### src/rtl/fifo_write_arbiter_if.sv
// Write-port bundle between the requesters/FIFO side and the round-robin write arbiter.
// master is the arbiter's view; slave is the requester/FIFO side.
interface fifo_write_arbiter_if #(
  parameter int WORD_SIZE = 8,
  parameter int ID_SIZE   = 2
);
  localparam int NUM_REQ = 1 << ID_SIZE;

  logic [NUM_REQ-1:0]           req;
  logic [NUM_REQ*WORD_SIZE-1:0] req_word;
  logic                         full;
  logic [NUM_REQ-1:0]           ack;
  logic                         wen;
  logic [WORD_SIZE-1:0]         w_word;
  logic [ID_SIZE-1:0]           owner;
  logic                         busy;

  modport master (
    input  req, req_word, full,
    output ack, wen, w_word, owner, busy
  );

  modport slave (
    output req, req_word, full,
    input  ack, wen, w_word, owner, busy
  );
endinterface

### src/rtl/fifo_write_arbiter.sv
// Round-robin owner of the async FIFO write port: one requester holds the port for
// up to MAX_BURST accepted words, never writes while full, and idles one cycle between grants.
module fifo_write_arbiter #(
  parameter int WORD_SIZE = 8,
  parameter int ID_SIZE   = 2,
  parameter int MAX_BURST = 4
) (
  input logic                  clk,
  input logic                  rst,
  fifo_write_arbiter_if.master bus
);
  localparam int         NUM_REQ    = 1 << ID_SIZE;
  localparam logic [7:0] BURST_LAST = 8'(MAX_BURST);

  typedef enum logic {IDLE, GRANT} state_t;

  state_t             r_state;
  logic [ID_SIZE-1:0] r_owner;
  logic [ID_SIZE-1:0] r_last;
  logic [7:0]         r_bcnt;

  logic [ID_SIZE-1:0] w_sel;
  logic [ID_SIZE-1:0] w_idx;
  logic               w_found;
  logic               w_own_req;
  logic               w_wen;

  // Scan last+1 .. last+NUM_REQ; the final step wraps back onto last itself.
  always_comb begin
    w_sel   = r_last;
    w_idx   = r_last;
    w_found = 1'b0;
    for (int k = 1; k <= NUM_REQ; k++) begin
      w_idx = r_last + ID_SIZE'(k);
      if (!w_found && bus.req[w_idx]) begin
        w_found = 1'b1;
        w_sel   = w_idx;
      end
    end
  end

  assign w_own_req = bus.req[r_owner];
  assign w_wen     = (r_state == GRANT) && w_own_req && !bus.full;

  // Write strobe and data stay combinational so a stall on full costs no bubble.
  assign bus.wen    = w_wen;
  assign bus.ack    = w_wen ? (NUM_REQ'(1) << r_owner) : '0;
  assign bus.w_word = w_wen ? bus.req_word[r_owner*WORD_SIZE +: WORD_SIZE] : '0;
  assign bus.owner  = r_owner;
  assign bus.busy   = (r_state == GRANT);

  always_ff @(posedge clk) begin
    if (rst) begin
      r_state <= IDLE;
      r_owner <= '0;
      r_bcnt  <= '0;
      r_last  <= '1;
    end else begin
      case (r_state)
        IDLE: begin
          if (w_found) begin
            r_owner <= w_sel;
            r_bcnt  <= '0;
            r_state <= GRANT;
          end
        end
        GRANT: begin
          // A withdrawn request releases even during a full stall.
          if (!w_own_req) begin
            r_last  <= r_owner;
            r_state <= IDLE;
          end else if (w_wen) begin
            r_bcnt <= r_bcnt + 8'd1;
            if (r_bcnt + 8'd1 == BURST_LAST) begin
              r_last  <= r_owner;
              r_state <= IDLE;
            end
          end
        end
        default: r_state <= IDLE;
      endcase
    end
  end
endmodule

### src/flat_wrapper.sv
// flat-port wrapper written by rule: the top's interface ports become plain ports
module fifo_write_arbiter_flat 
#(
  parameter int WORD_SIZE = 8,
  parameter int ID_SIZE   = 2,
  parameter int MAX_BURST = 4
)
  (clk, rst, bus_req, bus_req_word, bus_full, bus_ack, bus_wen, bus_w_word, bus_owner, bus_busy);
  fifo_write_arbiter_if #(.WORD_SIZE(WORD_SIZE), .ID_SIZE(ID_SIZE)) bus_i ();
  input logic clk;
  input logic rst;
  input wire logic [$bits(bus_i.req)-1:0] bus_req;
  input wire logic [$bits(bus_i.req_word)-1:0] bus_req_word;
  input wire logic [$bits(bus_i.full)-1:0] bus_full;
  output wire logic [$bits(bus_i.ack)-1:0] bus_ack;
  output wire logic [$bits(bus_i.wen)-1:0] bus_wen;
  output wire logic [$bits(bus_i.w_word)-1:0] bus_w_word;
  output wire logic [$bits(bus_i.owner)-1:0] bus_owner;
  output wire logic [$bits(bus_i.busy)-1:0] bus_busy;
  assign bus_i.req = bus_req;
  assign bus_i.req_word = bus_req_word;
  assign bus_i.full = bus_full;
  assign bus_ack = bus_i.ack;
  assign bus_wen = bus_i.wen;
  assign bus_w_word = bus_i.w_word;
  assign bus_owner = bus_i.owner;
  assign bus_busy = bus_i.busy;
  fifo_write_arbiter #(.WORD_SIZE(WORD_SIZE), .ID_SIZE(ID_SIZE), .MAX_BURST(MAX_BURST)) u_core (.clk(clk), .rst(rst), .bus(bus_i));
endmodule
### config.mk
export PLATFORM = asap7
export DESIGN_NAME = fifo_write_arbiter_flat
export DESIGN_NICKNAME = d
export VERILOG_FILES = /design/src/rtl/fifo_write_arbiter_if.sv /design/src/rtl/fifo_write_arbiter.sv /design/src/flat_wrapper.sv
export SDC_FILE = /design/constraint.sdc
export NUM_CORES = 1
export LEC_CHECK = 0
export BUFFER_PORTS_ARGS = -buffer_cell BUFx2_ASAP7_75t_R
export CORE_ASPECT_RATIO = 0.7
export CORE_UTILIZATION = 40
export CORNER = TC
export CTS_CLUSTER_SIZE = 16
export DETAILED_ROUTE_END_ITERATION = 16
export PLACE_DENSITY = 0.81
export SLEW_MARGIN = 40
export SYNTH_ARGS = -nofsm -noshare
export SYNTH_HDL_FRONTEND = slang
export SYNTH_SLANG_ARGS = --single-unit
export TNS_END_PERCENT = 10
### constraint.sdc
# times in ps, capacitances in fF
create_clock -name clk -period 250 [get_ports clk]
set_input_delay 25 -clock clk [delete_from_list [all_inputs] [get_ports clk]]
set_output_delay 25 -clock clk [all_outputs]
set_load 1 [all_outputs]
# Word level (Yosys, flattened, before mapping)
# Index checks and enable logic that the tools add are counted.
# Widths: inputs -> output; s select.
[op_classes] addsub=4 n_bitwise=1 magnitude_cmp=5 n_reduce_logical=12 n_shift=2 eq_ne=6 muxes=32
[ops] op="$mux 8" count=4
[ops] op="$shiftx 32x6->8" count=1
[ops] op="$pmux 8 s2" count=1
[ops] op="$lt 2x3->1 const B" count=5
[ops] op="$mux 2" count=7
[ops] op="$mux 1" count=13
[ops] op="$bmux 1 s2" count=5
[ops] op="$add 8x1->8 const B" count=1
[ops] op="$eq 8x3->1 const B" count=1
[ops] op="$ne 2x2->1 const B" count=4
[ops] op="$reduce_and 3->1" count=2
[ops] op="$logic_and 1x1->1" count=5
[ops] op="$add 2x2->2 const B" count=2
[ops] op="$logic_not 1->1" count=4
[ops] op="$mux 4" count=1
[ops] op="$shl 1x2->4 const A" count=1
[ops] op="$add 2x1->2 const B" count=1
[ops] op="$ne 2x1->1 const B" count=1
[ops] op="$pmux 1 s2" count=1
[ops] op="$reduce_and 2->1" count=1
[ops] op="$not 1->1" count=1
[totals] output_inout_bits=16 word_cells=66 inputBits=39 regBits=13

# Depth between registers and ports, before layout
# Gate-level depths: netlist of the first run.
[logic_depth] depth_word=15 depth_mapped=8 ltp_nobuf=7

# Worst setup path after synthesis of the first run
# OpenSTA, ideal clock, no wires.
[synth_timing] path_type="register to output" startpoint="register u_core.r_owner[0] (netlist: u_core.bus.owner[0])" endpoint="output bus_w_word[0]" t_required_ps=225.0 path_stages_with_launch=8 t_arrival_ps=250.3 n_path_buf=2 path_slack_ps=-25.3 cell_sequence="DFFHQNx1 -> BUFx6f -> AND2x4 -> AO21x1 -> AOI22x1 -> INVx3 -> BUFx4f -> OA211x2"
[synth_via] elab_chain_cells=5 elab_cells_between_ends=6 cone_classes="1 x shift; 3 x mux; 2 x reduce/logical"
[synth_rtl] element="start: declaration" line_no="fifo_write_arbiter.sv:18" text="logic [ID_SIZE-1:0] r_owner;"
[synth_rtl] element="start signal: assignment" line_no="fifo_write_arbiter.sv:62" text="r_owner <= w_sel;"
[synth_rtl] element="$bmux 1 s2" line_no="fifo_write_arbiter.sv:42" text="assign w_own_req = bus.req[r_owner];"
[synth_rtl] element="$mux 1 (implied by the code)" line_no="fifo_write_arbiter.sv:42"
[synth_rtl] element="$logic_and 1x1->1 (2 in series)" line_no="fifo_write_arbiter.sv:43" text="assign w_wen = (r_state == GRANT) && w_own_req && !bus.full;"
[synth_rtl] element="net bus_wen" line_no="flat_wrapper.sv:16" text="output wire logic [$bits(bus_i.wen)-1:0] bus_wen;"
[synth_rtl] element="$mux 8" line_no="fifo_write_arbiter.sv:48" text="assign bus.w_word = w_wen ? bus.req_word[r_owner*WORD_SIZE +: WORD_SIZE] : '0;"
[synth_rtl] element="end: declaration" line_no="flat_wrapper.sv:17" text="output wire logic [$bits(bus_i.w_word)-1:0] bus_w_word;"
# The timed path passes the listed nets, and every way through them passes these cells. The select of a mux whose other input is x is not followed.

# Final worst setup path of the first run
[layout_timing] startpoint="register u_core.r_owner[0] (netlist: u_core.bus.owner[0])" endpoint="output bus_w_word[2]"
[layout_via] elab_chain_cells=5 elab_cells_between_ends=6 cone_classes="1 x shift; 3 x mux; 2 x reduce/logical"
[layout_rtl] element="branches (longest 4 deep; another with $shiftx 32x6->8)"
[layout_rtl] element="$mux 8 *" line_no="fifo_write_arbiter.sv:48"
# Every way passes the cells marked *. The select of a mux whose other input is x is not followed.

==> impl_metrics.env, run 1 <==
export IMPL_path_buf_inv=2
export IMPL_global_route_m4_utilization=0.0232
export IMPL_finalSetupViolations=20
export IMPL_cp_start_kind="flop"
export IMPL_die_height_um=7.61
export IMPL_whs_ps=13.0
export IMPL_outcome="finished with violations"
export IMPL_cellLeakagePower_nw=26.2
export IMPL_routabilityCongestion=0.503
export IMPL_synth_area_leader_cell="DFFHQNx1"
export IMPL_grt_pass1_vias=1700
export IMPL_proportion_of_layout_cells_with_a_drive_suffix_above_1=0.593
export IMPL_rsz0062_at_grt="true"
export IMPL_holdCritPathClass="in -> reg"
export IMPL_critPathKind="reg -> out"
export IMPL_layout_worst_path_cycle_share=1.22
export IMPL_ys_flop_type="DFFHQNx1"
export IMPL_synth_warnings=1
export IMPL_reg2reg_setup_slack_ps=-39
export IMPL_tritoncts_clock_tree="done"
export IMPL_critical_path_slowest_cell="DFFHQNx1"
export IMPL_crit_arrival_ps=280
export IMPL_totalWireLength_um=467
export IMPL_yosysSeqAreaShare=0.211
export IMPL_post_synthesis_cells=165
export IMPL_detailedRoute_firstPassIterationCount=2
export IMPL_cts_path_max_buffers=2
export IMPL_pwr_density_cell_nw_per_um2=8540
export IMPL_cts_root_buf="BUFx2"
export IMPL_rows=20
export IMPL_critical_path_max_fanout=5
export IMPL_fin_crit_ps=305
export IMPL_post_synth_main_area_contributors="DFFHQNx1 (21%), AO21x1 (11%), AND2x2 (9.7%)"
export IMPL_mappedNetlistNets=204
export IMPL_required_ps=225
export IMPL_ys_ff_latch=13
export IMPL_grt_util_overall=0.0748
export IMPL_core_um2=42.9
export IMPL_starting_density_of_the_core=0.419
export IMPL_path_cells="AND2x2, AO21x1, AOI22x1, INVx2, OA211x2, BUFx2"
export IMPL_n_antenna_cell=0
export IMPL_timing_worst_slew_pin_value_ps=63.5
export IMPL_fin_cells=283
export IMPL_report_power_total_mw=0.220
export IMPL_grt_total_ovfl=0
export IMPL_detailed_router_s_first_iteration_violation_count=25
export IMPL_place_detailed_hpwl_um=372
export IMPL_grt_pass1_wl_um=736
export IMPL_fmax_mhz=3280
export IMPL_final_nets=283
export IMPL_route_detailed_drc=0
export IMPL_clk_pin_slew_worst_paths_ps=24
export IMPL_critPathCaptureType="output port"
export IMPL_cell_variety_after_synth=28
export IMPL_hold_violations=0
export IMPL_die_width_um=10.0
export IMPL_netlist_area_um2=18.0
export IMPL_finalClockSkew_ps=2.56
export IMPL_cts_buffers_inserted=3
export IMPL_postSynthAreaPerCell_um2=0.109
export IMPL_route_vias_total=1829
export IMPL_htreeDepth=1
export IMPL_postCtsHoldBufs=0
export IMPL_post_synth_most_frequent_cells="AO21x1 (23), AND2x2 (20), DFFHQNx1 (13)"
export IMPL_timing_max_slew_rel_slack=0.802
export IMPL_post_drt_wl_per_cell_um=1.65
export IMPL_vias_per_cell=6.46
export IMPL_drtAntennaViolNets=0
export IMPL_ys_async_sr_fraction=0
export IMPL_globalRoutem2Util=0.169
export IMPL_crit_path_setup_slack_layout_ps=-54.6
export IMPL_flow_area_growth_from_synthesis_pct=43.0
export IMPL_vdd_ir_drop_max_v=0.00288
export IMPL_worst_path_largest_cell_delay_ps=73
export IMPL_m3_usage=0.148
export IMPL_io_pin_count=55
export IMPL_synth_top_area_share=0.211
export IMPL_timing_critical_path_max_delay_family="compound AO/OA/AOI/OAI gates"
export IMPL_numPortBuffers=54
export IMPL_dp_cell_count=274
export IMPL_die_area_um2=76.1
export IMPL_clkLatencyLatePin_ps=42
export IMPL_failed_checks="setup timing"
export IMPL_synth_most_common_cell="AO21x1"
export IMPL_timing_final_max_slew_violations=0
export IMPL_largest_net_degree_at_the_start_of_global_routing=15
export IMPL_cap_viol_max_count=0
export IMPL_cts_sink_count=13
export IMPL_grt_busiest_layer="M2"
## placed cells by master, fill, tap and decap left out, types with 2 or more instances in the layout
master	netlist	final
INVx1	12	11
BUFx2	6	55
AOI211x1	2	2
OR5x1	2	2
BUFx6f	1	5
OR2x2	11	11
BUFx3	2	25
OAI21x1	3	3
OR3x1	11	11
INVx2	0	2
OR4x1	3	3
AOI21x1	6	6
OA21x2	6	6
NAND2x1	11	10
AND2x2	20	20
AO21x2	2	2
AO21x1	23	23
NOR2x1	7	7
OA211x2	12	12
AND3x1	4	4
DFFHQNx1	13	13
## flip-flops by register name (all words and copies together) (netlist names)
name	cells
u_core.bus.owner	2
u_core.bus.busy	1
u_core.r_bcnt	8
u_core.r_last	2
## layout make-up
| class | count | area, um^2 |
|---|---|---|
| Timing Repair Buffer | 83 | 7.01 |
| Sequential cell | 13 | 3.79 |
| Multi-Input combinational cell | 129 | 12.8 |
| Tap cell | 40 | 1.17 |
| Timing Repair inverter | 1 | 0.0583 |
| Clock buffer | 4 | 0.292 |
| Inverter | 13 | 0.612 |
| Fill cell | 222 | 17.2 |
## through the flow
step / area [um^2] / util / setup slack [ps] / TNS (ps)
floorplan: 18.0 / - / -21.3 / -242
global placement: 24.6 / 0.573 / -4.81 / -37.0
detailed placement: 24.6 / 0.573 / -12.1 / -156
CTS: 25.3 / 0.591 / -54.6 / -672
global route: 25.7 / 0.599 / -63.6 / -898
finish: 25.7 / 0.599 / -54.6 / -748
## kinds of logic (layout without fill, tap and decap cells)
logic type      Yosys count  after routing  share of synthesized area
buf+inv                  23            101                     0.0820
simple gates             73             73                      0.373
compound gates           56             56                      0.334
flops                    13             13                      0.211
## worst paths after layout
| kind | startpoint | end | cells after the start |
|---|---|---|---|
| worst max-delay path | u_core.bus.owner[0] | bus_w_word[2] | 6 |
| worst max register to register | u_core.bus.owner[0] | u_core.r_bcnt[7] | 9 |
| worst min-delay path | rst | u_core.r_bcnt[1] | 2 |
| worst min register to register | u_core.r_bcnt[7] | u_core.r_bcnt[7] | 2 |
## layer usage
metal  vias to the layer above  routed length (um)
M7                           -                   0
M6                           0                   0
M5                           2                  37
M4                          46                  46
M3                         122                 209
M2                         929                 174
M1                         730                   -
## power by group
| part | internal [mW] | switching, mW | leakage (nW) |
|---|---|---|---|
| clock | 0.0162 | 0.0202 | 0.273 |
| sequential | 0.0664 | 0.00448 | 2.87 |
| combinational | 0.0648 | 0.0474 | 23.1 |
| total | 0.147 | 0.0721 | 26.2 |
## what timing repair did
item,4_1_cts,5_1_grt
endpoints found under the setup margin,19,20
setup buffers,4,1
gates cloned,1,0
pin swaps,14,2
gates resized for setup,7,5
(Power assumes the default switching activity.)
==> run 2, diff against run 1 <==
Settings changed: PLACE_DENSITY 0.81 to 0.79, SETUP_SLACK_MARGIN set to 15.0.
Clock period 250 ps to 310 ps, I/O delays scaled along.
==> impl_metrics.env, run 2 (synthesis results as in run 1) <==
export IMPL_largest_net_degree_at_the_start_of_global_routing=17
export IMPL_critPathCaptureType="output port"
export IMPL_numPortBuffers=54
export IMPL_vdd_ir_drop_max_v=0.00237
export IMPL_place_detailed_hpwl_um=351
export IMPL_htreeDepth=1
export IMPL_tritoncts_clock_tree="done"
export IMPL_die_height_um=7.61
export IMPL_route_vias_total=1677
export IMPL_drtAntennaViolNets=0
export IMPL_wl_m2_um=172
export IMPL_area_after_detailed_placement_um2=23.1
export IMPL_critPathKind="reg -> out"
export IMPL_cts_buffers_inserted=3
export IMPL_starting_density_of_the_core=0.419
export IMPL_rows=20
export IMPL_grt_total_ovfl=0
export IMPL_critical_path_max_fanout=6
export IMPL_timing_worst_slew_pin_value_ps=64.4
export IMPL_proportion_of_layout_cells_with_a_drive_suffix_above_1=0.568
export IMPL_largest_register_ff_count=8
export IMPL_die_width_um=10.0
export IMPL_cap_viol_max_count=0
export IMPL_cts_root_buf="BUFx2"
export IMPL_post_drt_wl_per_cell_um=1.64
export IMPL_timing_final_max_slew_violations=0
export IMPL_outcome="finished, final reports clean"
export IMPL_regMostFlops="u_core.r_bcnt"
export IMPL_die_area_um2=76.1
export IMPL_core_um2=42.9
export IMPL_required_ps=279
export IMPL_holdCritPathClass="in -> reg"
export IMPL_detailed_router_s_first_iteration_violation_count=32
export IMPL_detailedRoute_firstPassIterationCount=3
export IMPL_cellLeakagePower_nw=23.1
export IMPL_cts_path_max_buffers=2
export IMPL_crit_arrival_ps=277
export IMPL_layout_cell_area_non_filler_um2=24.0
export IMPL_timing_critical_path_max_delay_family="compound AO/OA/AOI/OAI gates"
export IMPL_finalSetupViolations=0
export IMPL_grt_pass1_wl_um=679
export IMPL_hold_violations=0
export IMPL_rsz0062_at_grt="true"
export IMPL_clk_pin_slew_worst_paths_ps=25
export IMPL_grt_util_overall=0.0684
export IMPL_finalClockSkew_ps=3.02
export IMPL_postCtsHoldBufs=0
export IMPL_post_route_util=0.561
export IMPL_crit_path_setup_slack_layout_ps=1.76
export IMPL_pwr_density_cell_nw_per_um2=6950
export IMPL_totalWireLength_um=438
export IMPL_worst_path_largest_cell_delay_ps=78
export IMPL_routabilityCongestion=0.496
export IMPL_n_antenna_cell=0
export IMPL_vias_per_cell=6.28
export IMPL_critical_path_slowest_cell="DFFHQNx2"
export IMPL_place_ws_ps=24.6
export IMPL_most_common_cell_after_layout_fill_and_taps_aside="BUFx2"
export IMPL_flow_area_growth_from_synthesis_pct=33.8
export IMPL_fmax_mhz=3240
export IMPL_cts_sink_count=13
export IMPL_routed_wl_m4_um=42
export IMPL_final_nets=267
export IMPL_io_pin_count=55
export IMPL_timing_max_slew_rel_slack=0.799
export IMPL_fillerInstances=232
export IMPL_clkLatencyLatePin_ps=42
export IMPL_totalNegativeSetupSlack_ps=0
export IMPL_path_buf_inv=2
export IMPL_grt_pass1_vias=1501
export IMPL_cp_start_kind="flop"
export IMPL_most_common_layout_cells="BUFx2 (50), AO21x1 (23), AND2x2 (19), BUFx3 (19)"
export IMPL_path_cells="AND2x4, AO21x1, AOI22x1, INVx3, OA211x2, BUFx3"
export IMPL_route_detailed_drc=0
export IMPL_routed_length_on_m3_um=185
export IMPL_layout_worst_path_cycle_share=0.994
export IMPL_fin_crit_ps=308
-- run 2: cell count changes in the layout (fill, tap and decap cells not counted), sizes merged --
| cell | previous run | this run |
|---|---|---|
| BUF | 87 | 71 |
-- run 2: path summary, 6_finish.rpt --
check                      startpoint                to  slack (ps)  depth (start not counted)
setup reg to reg  u_core.bus.owner[0]  u_core.r_bcnt[6]          24                          8
setup / recovery  u_core.bus.owner[0]     bus_w_word[3]           2                          6
hold / removal                    rst  u_core.r_bcnt[6]          18                          2
hold reg to reg      u_core.r_bcnt[7]  u_core.r_bcnt[7]          73                          2
-- run 2: per-layer routing --
| layer | up-vias | track usage | part of all wire |
|---|---|---|---|
| M1 | 698 | - | - |
| M6 | 0 | 0 | 0 |
| M3 | 101 | 0.119 | 0.42 |
| M4 | 44 | 0.0253 | 0.096 |
| M2 | 834 | 0.171 | 0.39 |
| M7 | - | 0 | 0 |
| M5 | 0 | 0.0203 | 0.084 |
-- run 2: through the flow --
stage	power [mW]	hold WS, ps	std cells
floorplan	0.117	59.6	165
global placement	0.135	66.8	259
detailed placement	0.135	67.0	259
CTS	0.165	17.9	265
global route	0.173	19.5	267
finish	0.167	18.5	267
-- run 2: power by group --
group	leakage (nW)	switching (mW)	internal (mW)
clock network	0.273	0.0163	0.0131
logic	19.9	0.0345	0.0448
registers	2.92	0.00459	0.0537
-- run 2: what timing repair did --
action | in CTS | in global routing
pin swaps | 1 | 12
setup endpoints to repair | 9 | 9
hold endpoints to repair | 0 | 0
gates resized for setup | 1 | 15
setup buffers | 2 | 1
cloned | 0 | 1
-- run 2: final cells by class --
| cell class | count | area [um^2] | share of cell area |
|---|---|---|---|
| multi-input cells | 129 | 12.8 | 0.533 |
| repair buffers | 67 | 5.28 | 0.220 |
| flip-flops and latches | 13 | 3.81 | 0.158 |
| well taps | 40 | 1.17 | 0.0485 |
| inverters | 13 | 0.612 | 0.0255 |
| clock buffers | 4 | 0.292 | 0.0121 |
| repair inverters | 1 | 0.0583 | 0.00243 |
==> run 3, diff against run 2 <==
Settings changed: CELL_PAD_IN_SITES_DETAIL_PLACEMENT set to 2, CELL_PAD_IN_SITES_GLOBAL_PLACEMENT set to 2, CORE_UTILIZATION 40 to 29, PLACE_DENSITY 0.79 to 0.93.
==> impl_metrics.env, run 3 (synthesis results as in run 1) <==
export IMPL_timing_reg2reg_worst_path_depth=9
export IMPL_regMostFlops="u_core.r_bcnt"
export IMPL_htreeDepth=1
export IMPL_crit_path_setup_slack_layout_ps=-3.99
export IMPL_cts_path_max_buffers=2
export IMPL_die_width_um=11.4
export IMPL_whs_ps=18.5
export IMPL_dp_cell_count=268
export IMPL_cts_sink_count=13
export IMPL_finalSetupViolations=8
export IMPL_io_pin_count=55
export IMPL_final_nets=274
export IMPL_flow_area_growth_from_synthesis_pct=38.6
export IMPL_required_ps=279
export IMPL_totalWireLength_um=624
export IMPL_vdd_ir_drop_max_v=0.00131
export IMPL_hold_violations=0
export IMPL_timing_final_max_slew_violations=0
export IMPL_numPortBuffers=54
export IMPL_tritoncts_clock_tree="done"
export IMPL_cap_viol_max_count=0
export IMPL_rows=24
export IMPL_finalClockSkew_ps=3.46
export IMPL_critPathKind="reg -> out"
export IMPL_holdCritPathClass="in -> reg"
export IMPL_critical_path_max_fanout=4
export IMPL_most_common_layout_cells="BUFx2 (49), BUFx3 (26), AO21x1 (23)"
export IMPL_path_buf_inv=3
export IMPL_die_area_um2=97.9
export IMPL_most_common_cell_after_layout_fill_and_taps_aside="BUFx2"
export IMPL_drtAntennaViolNets=0
export IMPL_cellLeakagePower_nw=24.2
export IMPL_worst_hold_path_endpoint="u_core.r_bcnt[7]"
export IMPL_grt_util_overall=0.0794
export IMPL_worst_r2r_end="u_core.r_bcnt[7]"
export IMPL_core_um2=60.5
export IMPL_cp_start_kind="flop"
export IMPL_failed_checks="setup timing"
export IMPL_timing_max_slew_rel_slack=0.802
export IMPL_cts_root_buf="BUFx2"
export IMPL_rsz0062_at_grt="true"
export IMPL_critPathCaptureType="output port"
export IMPL_largest_register_ff_count=8
export IMPL_reg2reg_from="u_core.bus.owner[0]"
export IMPL_vias_per_cell=6.49
export IMPL_cp_startpoint="u_core.bus.owner[0]"
export IMPL_routabilityCongestion=0.549
export IMPL_post_drt_wl_per_cell_um=2.21
export IMPL_clkLatencyLatePin_ps=43
export IMPL_route_detailed_drc=0
export IMPL_grt_pass1_wl_um=988
export IMPL_fin_crit_ps=314
export IMPL_timing_critical_path_max_delay_family="compound AO/OA/AOI/OAI gates"
export IMPL_reg2reg_setup_slack_ps=20
export IMPL_cp_common_cell="BUFx3"
export IMPL_outcome="finished with violations"
export IMPL_layout_worst_path_cycle_share=1.01
export IMPL_worst_path_largest_cell_delay_ps=66
export IMPL_min_from="rst"
export IMPL_proportion_of_layout_cells_with_a_drive_suffix_above_1=0.573
export IMPL_maxUsedRoutingLayer="M5"
export IMPL_timing_worst_slew_pin_value_ps=63.5
export IMPL_n_antenna_cell=0
export IMPL_detailed_router_s_first_iteration_violation_count=19
export IMPL_grt_pass1_vias=1904
export IMPL_route_vias_total=1830
export IMPL_fmax_mhz=3180
export IMPL_routed_length_on_m3_um=322
export IMPL_critical_path_slowest_cell="DFFHQNx1"
export IMPL_detailedRoute_firstPassIterationCount=2
export IMPL_grt_total_ovfl=0
export IMPL_place_ws_ps=17.0
export IMPL_starting_density_of_the_core=0.297
export IMPL_fin_cells=282
export IMPL_totalNegativeSetupSlack_ps=-27.0
export IMPL_wl_m2_um=231
export IMPL_report_power_total_mw=0.176
export IMPL_crit_arrival_ps=283
export IMPL_path_cells="BUFx3, AND2x4, AO21x1, AOI22x1, INVx2, OA211x2, BUFx3"
export IMPL_whs_path_depth=2
export IMPL_pwr_density_cell_nw_per_um2=7080
export IMPL_largest_net_degree_at_the_start_of_global_routing=17
export IMPL_die_height_um=8.58
export IMPL_clk_pin_slew_worst_paths_ps=26
export IMPL_cts_buffers_inserted=3
export IMPL_place_detailed_hpwl_um=448
export IMPL_routed_wl_m4_um=26
export IMPL_fillerInstances=432
==> run 3: repair_timing <==
| action | CTS | global route |
|---|---|---|
| setup buffers | 9 | 0 |
| endpoints found under the setup margin | 9 | 19 |
| hold endpoints to repair | 0 | 0 |
| gates resized for setup | 11 | 5 |
| cloned | 1 | 0 |
| hold buffers | 0 | 0 |
| pin swaps | 9 | 11 |
==> run 3: how the worst max path moves through the flow <==
stage,slack [ps],endpoint,cells after the start
after floorplan,29,bus_w_word[0],7
after global placement,24,bus_w_word[0],6
after detailed placement,17,bus_w_word[3],6
after CTS,2,bus_w_word[3],7
after global routing,-14,bus_w_word[6],7
final,-4,bus_w_word[6],7
==> run 3: cell type report <==
cell class                      instances  area [um^2]  share of cell area
Timing Repair Buffer                   74         5.99               0.241
Tap cell                               48         1.40              0.0562
Inverter                               13        0.598              0.0240
Clock buffer                            4        0.292              0.0117
Sequential cell                        13         3.79               0.152
Timing Repair inverter                  1       0.0583             0.00234
Multi-Input combinational cell        129         12.8               0.513
==> run 3: metal layers <==
metal | global-route usage | up-vias
M1 | - | 712
M2 | 0.158 | 972
M3 | 0.174 | 87
M4 | 0.0181 | 59
M5 | 0.0316 | 0
M6 | 0 | 0
M7 | 0 | -
==> run 3: report_power, final <==
part / switching [mW] / internal, mW / leakage, nW
registers: 0.00385 / 0.0535 / 2.87
logic: 0.0397 / 0.0492 / 21.0
clock network: 0.0169 / 0.0131 / 0.273
==> run 3: per-stage QoR <==
step / cell area (um^2) / utilization
6_report: 24.9 / 0.411
5_1_grt: 24.9 / 0.411
3_3_place_gp: 23.4 / 0.386
4_1_cts: 24.7 / 0.408
2_1_floorplan: 18.0 / -
3_5_place_dp: 23.4 / 0.386
